## src/rtl/muldiv_unit.sv

```systemverilog
// Iterative RV32M multiply/divide unit: radix-2 shift-add multiply and restoring
// divide, one bit per clock, with sign handling done on magnitudes before and after.
module muldiv_unit #(
    parameter int XLEN = 32
) (
    input  logic            clk,
    input  logic            rst,
    input  logic            start,
    input  logic            kill,
    input  logic [2:0]      op,
    input  logic [XLEN-1:0] rs1_data,
    input  logic [XLEN-1:0] rs2_data,
    input  logic [4:0]      rd_addr_in,
    output logic            busy,
    output logic            done,
    output logic [XLEN-1:0] result,
    output logic [4:0]      rd_addr_out
);

    localparam int CW = $clog2(XLEN) + 1;

    localparam logic [2:0] OP_MUL    = 3'd0;
    localparam logic [2:0] OP_MULH   = 3'd1;
    localparam logic [2:0] OP_MULHSU = 3'd2;
    localparam logic [2:0] OP_DIV    = 3'd4;
    localparam logic [2:0] OP_REM    = 3'd6;

    typedef enum logic [1:0] {
        S_IDLE,
        S_CALC,
        S_FIN
    } state_t;

    state_t              r_state;
    logic                r_busy;
    logic                r_done;
    logic [XLEN-1:0]     r_result;
    logic [4:0]          r_rd_out;
    logic [CW-1:0]       r_count;
    logic [2:0]          r_op;
    logic [4:0]          r_rd;
    logic [XLEN-1:0]     r_opnd;
    logic [2*XLEN-1:0]   r_acc;
    logic                r_neg;
    logic                r_special;

    logic                w_a_signed;
    logic                w_b_signed;
    logic                w_a_neg;
    logic                w_b_neg;
    logic [XLEN-1:0]     w_a_abs;
    logic [XLEN-1:0]     w_b_abs;
    logic                w_is_div;
    logic                w_div_zero;
    logic                w_ovf;
    logic [XLEN-1:0]     w_special_val;
    logic                w_neg;

    // Operand conditioning at accept time: magnitudes, result sign, special cases.
    always_comb begin
        w_a_signed = (op == OP_MULH) || (op == OP_MULHSU) || (op == OP_DIV) || (op == OP_REM);
        w_b_signed = (op == OP_MULH) || (op == OP_DIV) || (op == OP_REM);
        w_a_neg    = w_a_signed && rs1_data[XLEN-1];
        w_b_neg    = w_b_signed && rs2_data[XLEN-1];
        w_a_abs    = w_a_neg ? (-rs1_data) : rs1_data;
        w_b_abs    = w_b_neg ? (-rs2_data) : rs2_data;
        w_is_div   = op[2];
        w_div_zero = w_is_div && (rs2_data == '0);
        w_ovf      = ((op == OP_DIV) || (op == OP_REM))
                     && (rs1_data == {1'b1, {(XLEN-1){1'b0}}})
                     && (rs2_data == '1);
        if (w_div_zero) begin
            w_special_val = op[1] ? rs1_data : '1;
        end else begin
            w_special_val = op[1] ? '0 : rs1_data;
        end
        // Remainder takes the dividend's sign; everything else the xor of both.
        if (w_is_div && op[1]) begin
            w_neg = w_a_neg;
        end else begin
            w_neg = w_a_neg ^ w_b_neg;
        end
    end

    logic [XLEN:0]       w_mul_sum;
    logic [2*XLEN-1:0]   w_mul_next;
    logic [XLEN:0]       w_div_part;
    logic                w_div_ge;
    logic [XLEN-1:0]     w_div_diff;
    logic [2*XLEN-1:0]   w_div_next;

    // Multiply: acc = {partial, multiplier}; add multiplicand into the top, shift right.
    // Divide:   acc = {remainder, quotient}; shift left, trial-subtract divisor.
    always_comb begin
        w_mul_sum  = {1'b0, r_acc[2*XLEN-1:XLEN]} + (r_acc[0] ? {1'b0, r_opnd} : '0);
        w_mul_next = {w_mul_sum, r_acc[XLEN-1:1]};
        w_div_part = r_acc[2*XLEN-1:XLEN-1];
        w_div_ge   = (w_div_part >= {1'b0, r_opnd});
        w_div_diff = w_div_part[XLEN-1:0] - r_opnd;
        if (w_div_ge) begin
            w_div_next = {w_div_diff, r_acc[XLEN-2:0], 1'b1};
        end else begin
            w_div_next = {r_acc[2*XLEN-2:0], 1'b0};
        end
    end

    logic [2*XLEN-1:0]   w_prod_fix;
    logic [XLEN-1:0]     w_quot_fix;
    logic [XLEN-1:0]     w_rem_fix;
    logic [XLEN-1:0]     w_result;

    always_comb begin
        w_prod_fix = r_neg ? (-r_acc) : r_acc;
        w_quot_fix = r_neg ? (-r_acc[XLEN-1:0]) : r_acc[XLEN-1:0];
        w_rem_fix  = r_neg ? (-r_acc[2*XLEN-1:XLEN]) : r_acc[2*XLEN-1:XLEN];
        if (r_special) begin
            w_result = r_acc[XLEN-1:0];
        end else if (r_op[2]) begin
            w_result = r_op[1] ? w_rem_fix : w_quot_fix;
        end else if (r_op == OP_MUL) begin
            w_result = w_prod_fix[XLEN-1:0];
        end else begin
            w_result = w_prod_fix[2*XLEN-1:XLEN];
        end
    end

    always_ff @(posedge clk) begin
        if (!rst) begin
            r_state   <= S_IDLE;
            r_busy    <= 1'b0;
            r_done    <= 1'b0;
            r_result  <= '0;
            r_rd_out  <= '0;
            r_count   <= '0;
            r_op      <= '0;
            r_rd      <= '0;
            r_opnd    <= '0;
            r_acc     <= '0;
            r_neg     <= 1'b0;
            r_special <= 1'b0;
        end else if (kill) begin
            r_state <= S_IDLE;
            r_busy  <= 1'b0;
            r_done  <= 1'b0;
        end else begin
            case (r_state)
                S_IDLE: begin
                    r_done <= 1'b0;
                    if (start) begin
                        r_op      <= op;
                        r_rd      <= rd_addr_in;
                        r_count   <= '0;
                        r_busy    <= 1'b1;
                        r_neg     <= w_neg;
                        r_special <= w_div_zero || w_ovf;
                        if (w_div_zero || w_ovf) begin
                            r_acc   <= {{XLEN{1'b0}}, w_special_val};
                            r_opnd  <= '0;
                            r_state <= S_FIN;
                        end else if (w_is_div) begin
                            r_acc   <= {{XLEN{1'b0}}, w_a_abs};
                            r_opnd  <= w_b_abs;
                            r_state <= S_CALC;
                        end else begin
                            r_acc   <= {{XLEN{1'b0}}, w_b_abs};
                            r_opnd  <= w_a_abs;
                            r_state <= S_CALC;
                        end
                    end
                end
                S_CALC: begin
                    r_acc   <= r_op[2] ? w_div_next : w_mul_next;
                    r_count <= r_count + CW'(1);
                    if (r_count == CW'(XLEN - 1)) begin
                        r_state <= S_FIN;
                    end
                end
                S_FIN: begin
                    // First FIN edge publishes the result; the second retires the op.
                    if (!r_done) begin
                        r_result <= w_result;
                        r_rd_out <= r_rd;
                        r_done   <= 1'b1;
                    end else begin
                        r_done  <= 1'b0;
                        r_busy  <= 1'b0;
                        r_state <= S_IDLE;
                    end
                end
                default: begin
                    r_state <= S_IDLE;
                    r_busy  <= 1'b0;
                    r_done  <= 1'b0;
                end
            endcase
        end
    end

    assign busy        = r_busy;
    assign done        = r_done;
    assign result      = r_result;
    assign rd_addr_out = r_rd_out;

endmodule

```

## config.mk

```make
export PLATFORM = ihp-sg13g2
export DESIGN_NAME = muldiv_unit
export DESIGN_NICKNAME = d
export VERILOG_FILES = /design/src/rtl/muldiv_unit.sv
export SDC_FILE = /design/constraint.sdc
export NUM_CORES = 1
export LEC_CHECK = 0
export BUFFER_PORTS_ARGS = -buffer_cell sg13g2_buf_1
export CORE_MARGIN = 20
export CORE_UTILIZATION = 36
export DETAILED_ROUTE_END_ITERATION = 10
export PLACE_DENSITY = 0.56
export SLEW_MARGIN = 0
export SYNTH_ARGS = -nofsm -noshare
export SYNTH_HDL_FRONTEND = slang
export SYNTH_SLANG_ARGS = --single-unit
export TNS_END_PERCENT = 10
```

## constraint.sdc

```tcl
create_clock -name clk -period 3.1 [get_ports clk]
set_input_delay 0.31 -clock clk [delete_from_list [all_inputs] [get_ports clk]]
set_output_delay 0.31 -clock clk [all_outputs]
set_load 0.02 [all_outputs]
```

== Word level (Yosys, flattened, before mapping) ==
Index checks and enable logic that the tools add are counted.

* Equal/unequal tests: 12
* Bitwise operators: 5
* $add $sub $neg: 8
* Order comparisons: 1
* Muxes and demuxes: 34
* Reductions and logical operators: 23

{| class="wikitable"
|+ Operators by type and width
! kind !! count
|-
| 32-bit two-way mux || 16
|-
| 64-bit two-way mux || 4
|-
| 32-bit negation || 4
|-
| 64-bit case mux with 2 select lines || 1
|-
| 32-bit == test (second input constant) || 2
|-
| 64-bit negation || 1
|-
| 32-bit by 32-bit adder with 33-bit output || 1
|-
| 33-bit by 32-bit >= comparator with 1-bit output || 1
|-
| 32-bit logical NOT || 1
|-
| 32-bit subtractor || 1
|-
| 3-bit AND reduction || 5
|-
| 6-bit case mux with 2 select lines || 1
|-
| 2-bit two-way mux || 4
|-
| 1-bit logical OR || 7
|-
| 6-bit by 1-bit adder with 6-bit output (second input constant) || 1
|-
| 3-bit == test (second input constant) || 2
|-
| 6-bit by 5-bit == test with 1-bit output (second input constant) || 1
|-
| 1-bit logical AND || 6
|-
| 6-bit two-way mux || 1
|-
| 2-bit != test (second input constant) || 3
|-
| 2-bit case mux with 3 select lines || 1
|-
| 1-bit two-way mux || 4
|-
| 1-bit inverter || 4
|-
| 3-bit by 1-bit == test with 1-bit output (second input constant) || 1
|-
| 10 further kinds || 10
|}

* Bits of input ports: 76
* Bits in registers: 153
* Logic and storage cells: 95
* Output and inout port bits: 39

== Logic depth before layout (Yosys ltp) ==
Gate-level depths: netlist of run 1.

* Depth in word-level cells: 10
* Mapped depth: 20
* Depth with buffers taken out: 13

== Worst setup path before layout of run 1 ==
Ideal clock, no wire load.

* Kind: input to register
* Start point: in rs1_data[0]
* End point: reg r_acc[31]
* Data arrival time: 2.481 ns
* Setup time: 0.139 ns
* Required time: 2.961 ns
* Slack: 0.480 ns
* Buffers on the path: 6
* Cell stages on the path: 19
* Cell sequence: buf_4 -> or4_1 -> buf_4 -> or4_1 -> buf_2 -> or4_1 -> buf_2 -> or4_1 -> buf_4 -> or4_1 -> buf_4 -> nor4_2 -> nand2b_2 -> nor3_2 -> nor3_1 -> nor2b_1 -> a21oi_1 -> mux2_1 -> a221oi_1

* Longest elaborated chain between the ends: 7
* Elaborated cells on any way between the ends: 10
* Those cells by class: add/sub: 1; eq/ne: 1; mux: 5; reduce/logical: 3

{| class="wikitable"
|+ RTL lines
! what !! RTL line !! RTL
|-
| start, declared || 11 || <nowiki>input logic [XLEN-1:0] rs1_data,</nowiki>
|-
| parallel branches: the longest is 4 deep, another holds 32-bit negation || n/a ||
|-
| 32-bit two-way mux * || 156 || <nowiki>if (w_div_zero || w_ovf) begin</nowiki>
|-
| 64-bit two-way mux * || 149 || <nowiki>if (start) begin</nowiki>
|-
| 64-bit case mux with 2 select lines * || 146 || <nowiki>case (r_state)</nowiki>
|-
| end signal, assigned || 157 || <nowiki>r_acc <= {{XLEN{1'b0}}, w_special_val};</nowiki>
|-
| end signal, assigned || 161 || <nowiki>r_acc <= {{XLEN{1'b0}}, w_a_abs};</nowiki>
|-
| end signal, assigned || 165 || <nowiki>r_acc <= {{XLEN{1'b0}}, w_b_abs};</nowiki>
|-
| end, declared || 43 || <nowiki>logic [2*XLEN-1:0] r_acc;</nowiki>
|}

Mark *: on every way between the ends. The select of a mux whose other input is x is not followed.
A chain may end at the register's enable or synchronous reset.

== Worst setup path after layout of run 1 ==
* Start point: reg r_opnd[1]
* End point: reg r_acc[51]

* Longest elaborated chain between the ends: 4
* Elaborated cells on any way between the ends: 7
* Those cells by class: add/sub: 2; order compare: 1; mux: 4

{| class="wikitable"
|+ RTL lines
! what !! RTL line !! RTL
|-
| start, declared || 42 || <nowiki>logic [XLEN-1:0] r_opnd;</nowiki>
|-
| start signal, assigned || 162 || <nowiki>r_opnd <= w_b_abs;</nowiki>
|-
| start signal, assigned || 166 || <nowiki>r_opnd <= w_a_abs;</nowiki>
|-
| 32-bit two-way mux, or another cell as far along || 95 || <nowiki>w_mul_sum = {1'b0, r_acc[2*XLEN-1:XLEN]} + (r_acc[0] ? {1'b0, r_opnd} : '0);</nowiki>
|-
| 32-bit by 32-bit adder with 33-bit output or 64-bit two-way mux (tied branches) || 95, 100 ||
|-
| 64-bit two-way mux * || 172 || <nowiki>r_acc <= r_op[2] ? w_div_next : w_mul_next;</nowiki>
|-
| 64-bit case mux with 2 select lines * || 146 ||
|-
| end signal, assigned || 157 ||
|-
| end signal, assigned || 161 ||
|-
| end signal, assigned || 172 ||
|}

Every way passes the cells marked *; elsewhere a longest branch is shown, timed or not.

==> results of run 1 <==
## metal layers
layer | routed length, µm | track usage (%)
Metal2 | 43540 | 23.50
Metal3 | 41920 | 16.66
Metal5 | 57 | 0
Metal4 | 4820 | 0.5300
## cell usage after synthesis, drive strengths merged
cell,n
buf,383
nand2,354
o21ai,338
nor2,264
a21oi,213
xnor2,179
dfrbpq,153
nand3,98
nor3,86
inv,83
a22oi,69
xor2,69
nand2b,66
a221oi,62
a21o,45
and2,45
nand4,45
nor4,41
nor2b,38
mux2,36
or2,35
or3,19
nand3b,15
and3,12
and4,9
or4,9
tiehi,1
## power groups by stage
stage | clock [µW] | combinational [µW] | sequential [µW]
floorplan | 0 | 886 | 2790
global placement | 0 | 1110 | 2860
detailed placement | 0 | 1120 | 2860
finish | 3180 | 1140 | 2840
global route | 3310 | 1260 | 2850
CTS | 3200 | 1120 | 2840
## cell families after synthesis
logic type      Yosys count  share of synthesized area [%]
xor+xnor                248                          11.14
other cells               1                        0.02246
simple gates           1136                          30.00
buf+inv                 466                          11.25
compound gates          727                          22.36
flops                   153                          23.20
mux                      36                          2.022
## layout make-up
cell class	count	area [µm²]
sequential	153	7495
fill	5829	52600
clock inverter	7	38.10
timing repair buffer	415	3068
clock buffer	49	2223
inverter	83	453.6
tie	153	1110
multi-input combinational	2147	21180
## metrics by stage
stage          instances  hold WS, ns  setup slack [ns]  total power (µW)  utilization (%)
2_1_floorplan       2919       0.2704            0.4798              3679                -
3_3_place_gp        2951       0.2806            0.3535              3965            37.77
3_5_place_dp        2951       0.2870            0.2519              3976            37.77
4_1_cts             3007       0.1251            0.3187              7164            40.34
5_1_grt             3007       0.1342           0.06525              7411            40.34
6_report            3007       0.1767            0.2835              7164            40.34
## state kept, by name, indices dropped and copies added (netlist names)
name,cells
busy,1
r_acc,64
r_rd,5
r_special,1
done,1
r_count,6
r_opnd,32
r_neg,1
result,32
r_op,3
rd_addr_out,5
r_state,2
## how the worst max path moves through the flow
stage                                        end                    from  slack, ns
after global placement    r_acc[31]$_SDFFE_PN0P_             rs1_data[0]       0.35
after floorplan           r_acc[31]$_SDFFE_PN0P_             rs1_data[0]       0.48
after CTS                 r_acc[49]$_SDFFE_PN0P_  r_opnd[1]$_SDFFE_PN0P_       0.32
after detailed placement  r_acc[31]$_SDFFE_PN0P_             rs1_data[0]       0.25
after global routing      r_acc[60]$_SDFFE_PN0P_  r_acc[48]$_SDFFE_PN0P_       0.07
final                     r_acc[51]$_SDFFE_PN0P_  r_opnd[1]$_SDFFE_PN0P_       0.28
## worst max-delay path, cell delays in order, from the launching register on
cell and delay [ns]:
dfrbpq_1 0.24, nand2b_1 0.15, a221oi_1 0.24, o21ai_1 0.20, a21o_1 0.15, a21oi_1 0.24, nor4_1 0.11, buf_1 0.11
nor3_2 0.18, a21o_1 0.14, nand4_1 0.13, and2_1 0.18, buf_8 0.12, buf_2 0.11, buf_1 0.12, nor2_1 0.09
xnor2_1 0.10, o21ai_1 0.06
==> flow_summary.toml, run 1 <==
[run_status]
status = "complete, but fails checks"
violations = "max-fanout violations"

[worst_setup_path]
rr_worst_depth = 17
cp_max_fo = 7
worstReg2RegStart = "r_opnd[1]$_SDFFE_PN0P_"
r2r_slack_ns = 0.28
r2r-end = "r_acc[51]$_SDFFE_PN0P_"
cp.required_ns = 3.28
start_kind = "register"
worst_setup_path_end_kind = "register"
path_class = "register to register"
arrival_ns = 3.00

[sta]
min_period_ns = 2.816
finClkSkew_ns = 0.007421
setup_viol = 0
grt_setup_unrepaired = "false"
drv_slew = 0
tightest_slew_ns = 0.7747
min_period_over_period_pct = 90.85
setup_tns_ns = 0
hold_viol_final = 0
max_freq_mhz = 355.1
drv_fanout = 1
max-slew-margin-rel_pct = 69.10

[power_and_ir_drop]
vdd_drop_max_mv = 16.32
pwr_density_cell_nw_per_um2 = 201.4
pwr-share-seq_pct = 39.6
combPwrFrac_pct = 16.0
p_leak_uw = 3.402
swShare_pct = 23.60
switchingPower_uw = 1691
internal_power_uw = 5470
p_clk_share_pct = 44.4

[synth]
yosysWarningCount = 1
synthTopCellsByArea = "dfrbpq_1, o21ai_1, xnor2_1"
ys_seq_area_share_pct = 23.20
syn_area_per_cell_um2 = 11.68
synth_cells = 2767
synth_area_um2 = 32310
synth_cell_type_count = 39
synth_top_area_cell = "dfrbpq_1"
synth_top_cell_area_share_pct = 23.20
ys_ff_latch = 153

[layout]
stdcell_area_um2 = 35560
final_common_cell = "buf_1"
fin_nets = 3078
syn2layout_area_growth_pct = 10.06
drive_gt1_share_pct = 2.527
mostFrequentLayoutCells = "buf_1, nand2_1, o21ai_1, nor2_1, a21oi_1"
n_antenna_cell = 0

[route]
finalWirelength_um = 90340
detail_route.wl_per_cell_um = 30.04
vias = 19890
viasPerCell = 6.616
drtIter0Drc = 1374
dr.pass1.iters = 5
antenna_left = 0
drc_errors = 0

[worst_hold_path]
hold_class = "primary input to register"
worstHoldEndpoint = "r_rd[0]$_SDFFE_PN0P_"
hp-start = "rd_addr_in[0]"
min_path_cells = 3

[clocking]
clock-sinks = 153
clkTransAtPathRegs_ns = 0.02
clock-root-buffer = "buf_16"
cts.hold.buffers_added = 0
cts_tree = "built"
clk_latency_ns = 0.30
cts_setup_buffers = 0
cts_buffers = 49
cts_resized = 0
clock_path_buffers = 3
htree_levels = 5

[global_route]
grt.total_usage_pct = 10.00
grt_pass1_vias = 19450
grt_max_degree = 17
antenna_found_initial = 0
overflow = 0
grt_pass1_wl_um = 135800

[floorplanning]
die_x_um = 339.6
die_area_um2 = 115300
io_pins = 115
start_util_pct = 36.65
placementRows = 78
n_tap_cell = 0
core_um2 = 88170
die_y_um = 339.6

[flow_run]
maxCapViolations = 0

[placement]
hpwl_um = 74820
placed_area_um2 = 33300
globalplace.congestion = 0.5438
port_buffers = 114
Note: power is estimated with default switching activity, not from simulation.
==> run 2, diff against run 1 <==
RECOVER_POWER = 100   (was default)
==> run 2 against run 1 <==
Net effect: register-to-register slack got worse by 0.04 ns; setup slack got worse by 0.039 ns; routed wire length hardly changed; sequential cell count is the same; clock skew grew 0.00099 ns; critical endpoint is now r_acc[34]$_SDFFE_PN0P_; the run still ends with max-fanout violations unresolved; power hardly changed; sequential share of layout area is essentially flat.
==> flow_summary.toml, run 2 (synthesis results as in run 1) <==
[worst_setup_path]
cp_max_fo = 7
start_kind = "register"
cp.required_ns = 3.28
worst_setup_path_end_kind = "register"
path_class = "register to register"
arrival_ns = 3.03

[placement]
hpwl_um = 74820
globalplace.congestion = 0.5438
dp_cells = 2951
port_buffers = 114
place_ws_ns = 0.2519

[sta]
setup_tns_ns = 0
min_period_over_period_pct = 92.11
min_period_ns = 2.856
drv_fanout = 1
max_freq_mhz = 350.2
max-slew-margin-rel_pct = 68.34
tightest_slew_ns = 0.7939
timing.final.ws_setup_ns = 0.2444
finClkSkew_ns = 0.008409
drv_slew = 0
setup_viol = 0
grt_setup_unrepaired = "false"
hold_viol_final = 0

[flow_run]
maxCapViolations = 0

[route]
antenna_left = 0
detail_route.wl_per_cell_um = 30.03
finalWirelength_um = 90300
vias = 19880
drtIter0Drc = 1373
dr.pass1.iters = 5
drc_errors = 0
viasPerCell = 6.611

[clocking]
cts_resized = 0
cts.hold.buffers_added = 0
htree_levels = 5
cts_tree = "built"
cts_buffers = 49
clk_latency_ns = 0.30
cts_setup_buffers = 0
clock_path_buffers = 3
clkTransAtPathRegs_ns = 0.02
clock-sinks = 153
clock-root-buffer = "buf_16"

[floorplanning]
core_um2 = 88170
die_y_um = 339.6
start_util_pct = 36.65
die_area_um2 = 115300
n_tap_cell = 0
die_x_um = 339.6
placementRows = 78
io_pins = 115

[layout]
largest_reg_flops = 64
n_fill_cell = 5843
syn2layout_area_growth_pct = 9.815
fin_nets = 3078
final_util_pct = 40.25
n_antenna_cell = 0
regArea_um2 = 7495
final_cells = 3007
regMostFlops = "r_acc"
drive_gt1_share_pct = 2.195
multi_input_area_um2 = 21120
mostFrequentLayoutCells = "buf_1, nand2_1, o21ai_1, nor2_1, a21oi_1"
final_common_cell = "buf_1"

[worst_hold_path]
hold_class = "primary input to register"

[power_and_ir_drop]
pwr_density_cell_nw_per_um2 = 201.8
vdd_drop_max_mv = 16.33
p_leak_uw = 3.404

[global_route]
grt.total_usage_pct = 10.00
overflow = 0
antenna_found_initial = 0
grt_max_degree = 17
grt_pass1_vias = 19450
grt_pass1_wl_um = 135800

[run_status]
status = "complete, but fails checks"
violations = "max-fanout violations"
[run 2: changes by cell type in the layout (fill, tap and decap cells not counted)]
cell / previous run / this run
a21oi_1: 212 / 213
a21oi_2: 1 / 0
buf_1: 403 / 406
buf_2: 9 / 7
buf_8: 2 / 1
nand2_1: 352 / 353
nand2_2: 2 / 1
nor3_1: 82 / 83
nor3_2: 4 / 3
nor4_1: 37 / 41
nor4_2: 4 / 0
[run 2: power breakdown]
group          internal (µW)  switching, µW
clock                   2290            884
combinational            407            732
sequential              2760           74.3
[run 2: critical path, cell delays in order (launching register included)]
cell	delay [ns]
dfrbpq_1	0.24
nand2b_1	0.15
a221oi_1	0.24
o21ai_1	0.19
a21o_1	0.15
a21oi_1	0.23
nor4_1	0.11
buf_1	0.11
nor3_2	0.18
a21o_1	0.14
nand4_1	0.13
nand2_1	0.22
buf_1	0.23
a21oi_1	0.11
a221oi_1	0.17
a21o_1	0.12
[run 2: layer usage]
metal	GRT usage, %	wire, µm
Metal2	23.50	43050
Metal3	16.66	41810
Metal4	0.5300	5331
Metal5	0	102
[run 2: final timing paths]
kind                                              from                           to  slack (ns)  cells past startpoint
worst max-delay path            r_opnd[1]$_SDFFE_PN0P_       r_acc[34]$_SDFFE_PN0P_        0.24                     15
worst min-delay path                     rd_addr_in[0]         r_rd[0]$_SDFFE_PN0P_        0.18                      3
worst max register to register  r_opnd[1]$_SDFFE_PN0P_       r_acc[34]$_SDFFE_PN0P_        0.24                     15
worst min register to register    r_rd[0]$_SDFFE_PN0P_  rd_addr_out[0]$_SDFFE_PN0P_        0.29                      2
[run 2: layout make-up]
| type | instances | share of cell area, % |
|---|---|---|
| clock buffer | 49 | 6.264 |
| clock inverter | 7 | 0.1074 |
| inverter | 83 | 1.278 |
| multi-input combinational | 2147 | 59.51 |
| sequential | 153 | 21.12 |
| tie | 153 | 3.129 |
| timing repair buffer | 415 | 8.590 |
[run 2: per-stage QoR]
step                      area [µm²]  hold WS, ns  power (µW)
after floorplan                33420       0.2704        3679
after global routing           35480       0.1342        7407
final                          35480       0.1775        7159
after detailed placement       33300       0.2870        3976
after CTS                      35560       0.1251        7164
after global placement         33300       0.2806        3965
==> run 3, diff against run 2 <==
CTS_BUF_LIST = sg13g2_buf_4   (was default)
==> run 3 against run 2 <==
Net effect: cell count up 0.13%; hold slack worse by 0.11 ns; fmax shrank 0.68%; global-route usage hardly changed; critical path depth fell by 2; routed wire length barely moved; clock skew up 0.0074 ns; the flow still finishes with violations (max-fanout violations); setup slack worse by 0.019 ns; clock-buffer cell count unchanged; critical endpoint is now result[18]$_SDFFE_PN0P_.
==> flow_summary.toml, run 3 (synthesis results as in run 1) <==
[clocking]
cts_buffers = 49
clkTransAtPathRegs_ns = 0.05
clock-sinks = 153
htree_levels = 5
cts_setup_buffers = 0
cts_resized = 0
clock-root-buffer = "buf_4"
cts.hold.buffers_added = 2
clock_path_buffers = 3
clk_latency_ns = 0.44
cts_tree = "built"

[placement]
port_buffers = 114
globalplace.congestion = 0.5438
dp_cells = 2951
hpwl_um = 74820
placed_area_um2 = 33300

[sta]
finClkSkew_ns = 0.01585
hold_ws_ns = 0.06321
max_freq_mhz = 347.8
drv_slew = 0
tightest_slew_ns = 0.7571
hold_viol_final = 0
min_period_ns = 2.875
min_period_over_period_pct = 92.74
setup_viol = 0
max-slew-margin-rel_pct = 69.81
setup_tns_ns = 0
drv_fanout = 1
grt_setup_unrepaired = "false"

[floorplanning]
io_pins = 115
start_util_pct = 36.65
placementRows = 78
n_tap_cell = 0
die_x_um = 339.6
die_y_um = 339.6
die_area_um2 = 115300
core_um2 = 88170

[layout]
regMostFlops = "r_acc"
fin_nets = 3082
final_common_cell = "buf_1"
n_fill_cell = 5963
final_util_pct = 38.61
n_antenna_cell = 0
syn2layout_area_growth_pct = 5.340
largest_reg_flops = 64
drive_gt1_share_pct = 2.192
stdcell_area_um2 = 34040
final_cells = 3011
mostFrequentLayoutCells = "buf_1, nand2_1, o21ai_1, nor2_1, a21oi_1"

[route]
dr.pass1.iters = 5
finalWirelength_um = 90220
drtIter0Drc = 1302
drc_errors = 0
detail_route.wl_per_cell_um = 29.96
vias = 19910
viasPerCell = 6.611
antenna_left = 0

[global_route]
grt_max_degree = 17
grt.total_usage_pct = 9.983
grt_pass1_vias = 19450
antenna_found_initial = 1
grt_pass1_wl_um = 135500
overflow = 0

[power_and_ir_drop]
vdd_drop_max_mv = 8.949
pwr_density_cell_nw_per_um2 = 150.5
p_leak_uw = 3.442

[worst_setup_path]
worst_setup_path_end_kind = "register"
arrival_ns = 3.18
cp.required_ns = 3.41
path_class = "register to register"
start_kind = "register"
cp_max_fo = 8

[run_status]
violations = "max-fanout violations"
status = "complete, but fails checks"

[flow_run]
maxCapViolations = 0

[worst_hold_path]
hold_class = "primary input to register"
[run 3: layout make-up]
class	instances	area (µm²)	area share (%)
multi-input combinational	2147	21120	62.04
clock buffer	49	711.2	2.090
sequential	153	7495	22.02
tie	153	1110	3.262
timing repair buffer	419	3114	9.147
clock inverter	7	38.10	0.1119
inverter	83	453.6	1.333
[run 3: final timing paths]
kind,startpoint,to,slack [ns],depth (start not counted)
max,r_acc[2]$_SDFFE_PN0P_,result[18]$_SDFFE_PN0P_,0.22,13
min,rd_addr_in[4],r_rd[4]$_SDFFE_PN0P_,0.06,3
max reg2reg,r_acc[2]$_SDFFE_PN0P_,result[18]$_SDFFE_PN0P_,0.22,13
min reg2reg,r_rd[1]$_SDFFE_PN0P_,rd_addr_out[1]$_SDFFE_PN0P_,0.30,2
[run 3: where the power goes]
part	switching [µW]	total (µW)	internal, µW
registers	75.0	2820	2750
logic	733	1140	409
clock network	566	1150	585
[run 3: per-stage QoR]
step / power (µW) / setup WS, ns
5_1_grt: 5361 / 0.03310
3_3_place_gp: 3965 / 0.3535
2_1_floorplan: 3679 / 0.4798
6_report: 5122 / 0.2250
3_5_place_dp: 3976 / 0.2519
4_1_cts: 5125 / 0.3063
[run 3: per-layer routing]
layer / part of all wire [%] / routed length (µm) / vias to the layer above / global-route usage (%)
Metal1: - / - / 9798 / -
Metal2: 48 / 43210 / 9349 / 23.38
Metal3: 46 / 41860 / 751 / 16.63
Metal4: 5.6 / 5066 / 7 / 0.6031
Metal5: 0.093 / 84 / - / 0
[run 3: worst max-delay path: stages, from the launching register on]
cell and delay (ns):
dfrbpq_1 0.26, or4_1 0.27, nor4_1 0.25, nand4_1 0.29, nand3b_1 0.20, or2_1 0.25
a21oi_1 0.13, and2_1 0.22, nand3_1 0.14, o21ai_1 0.07, o21ai_1 0.12, a221oi_1 0.38
a21oi_1 0.09, nor2_1 0.07
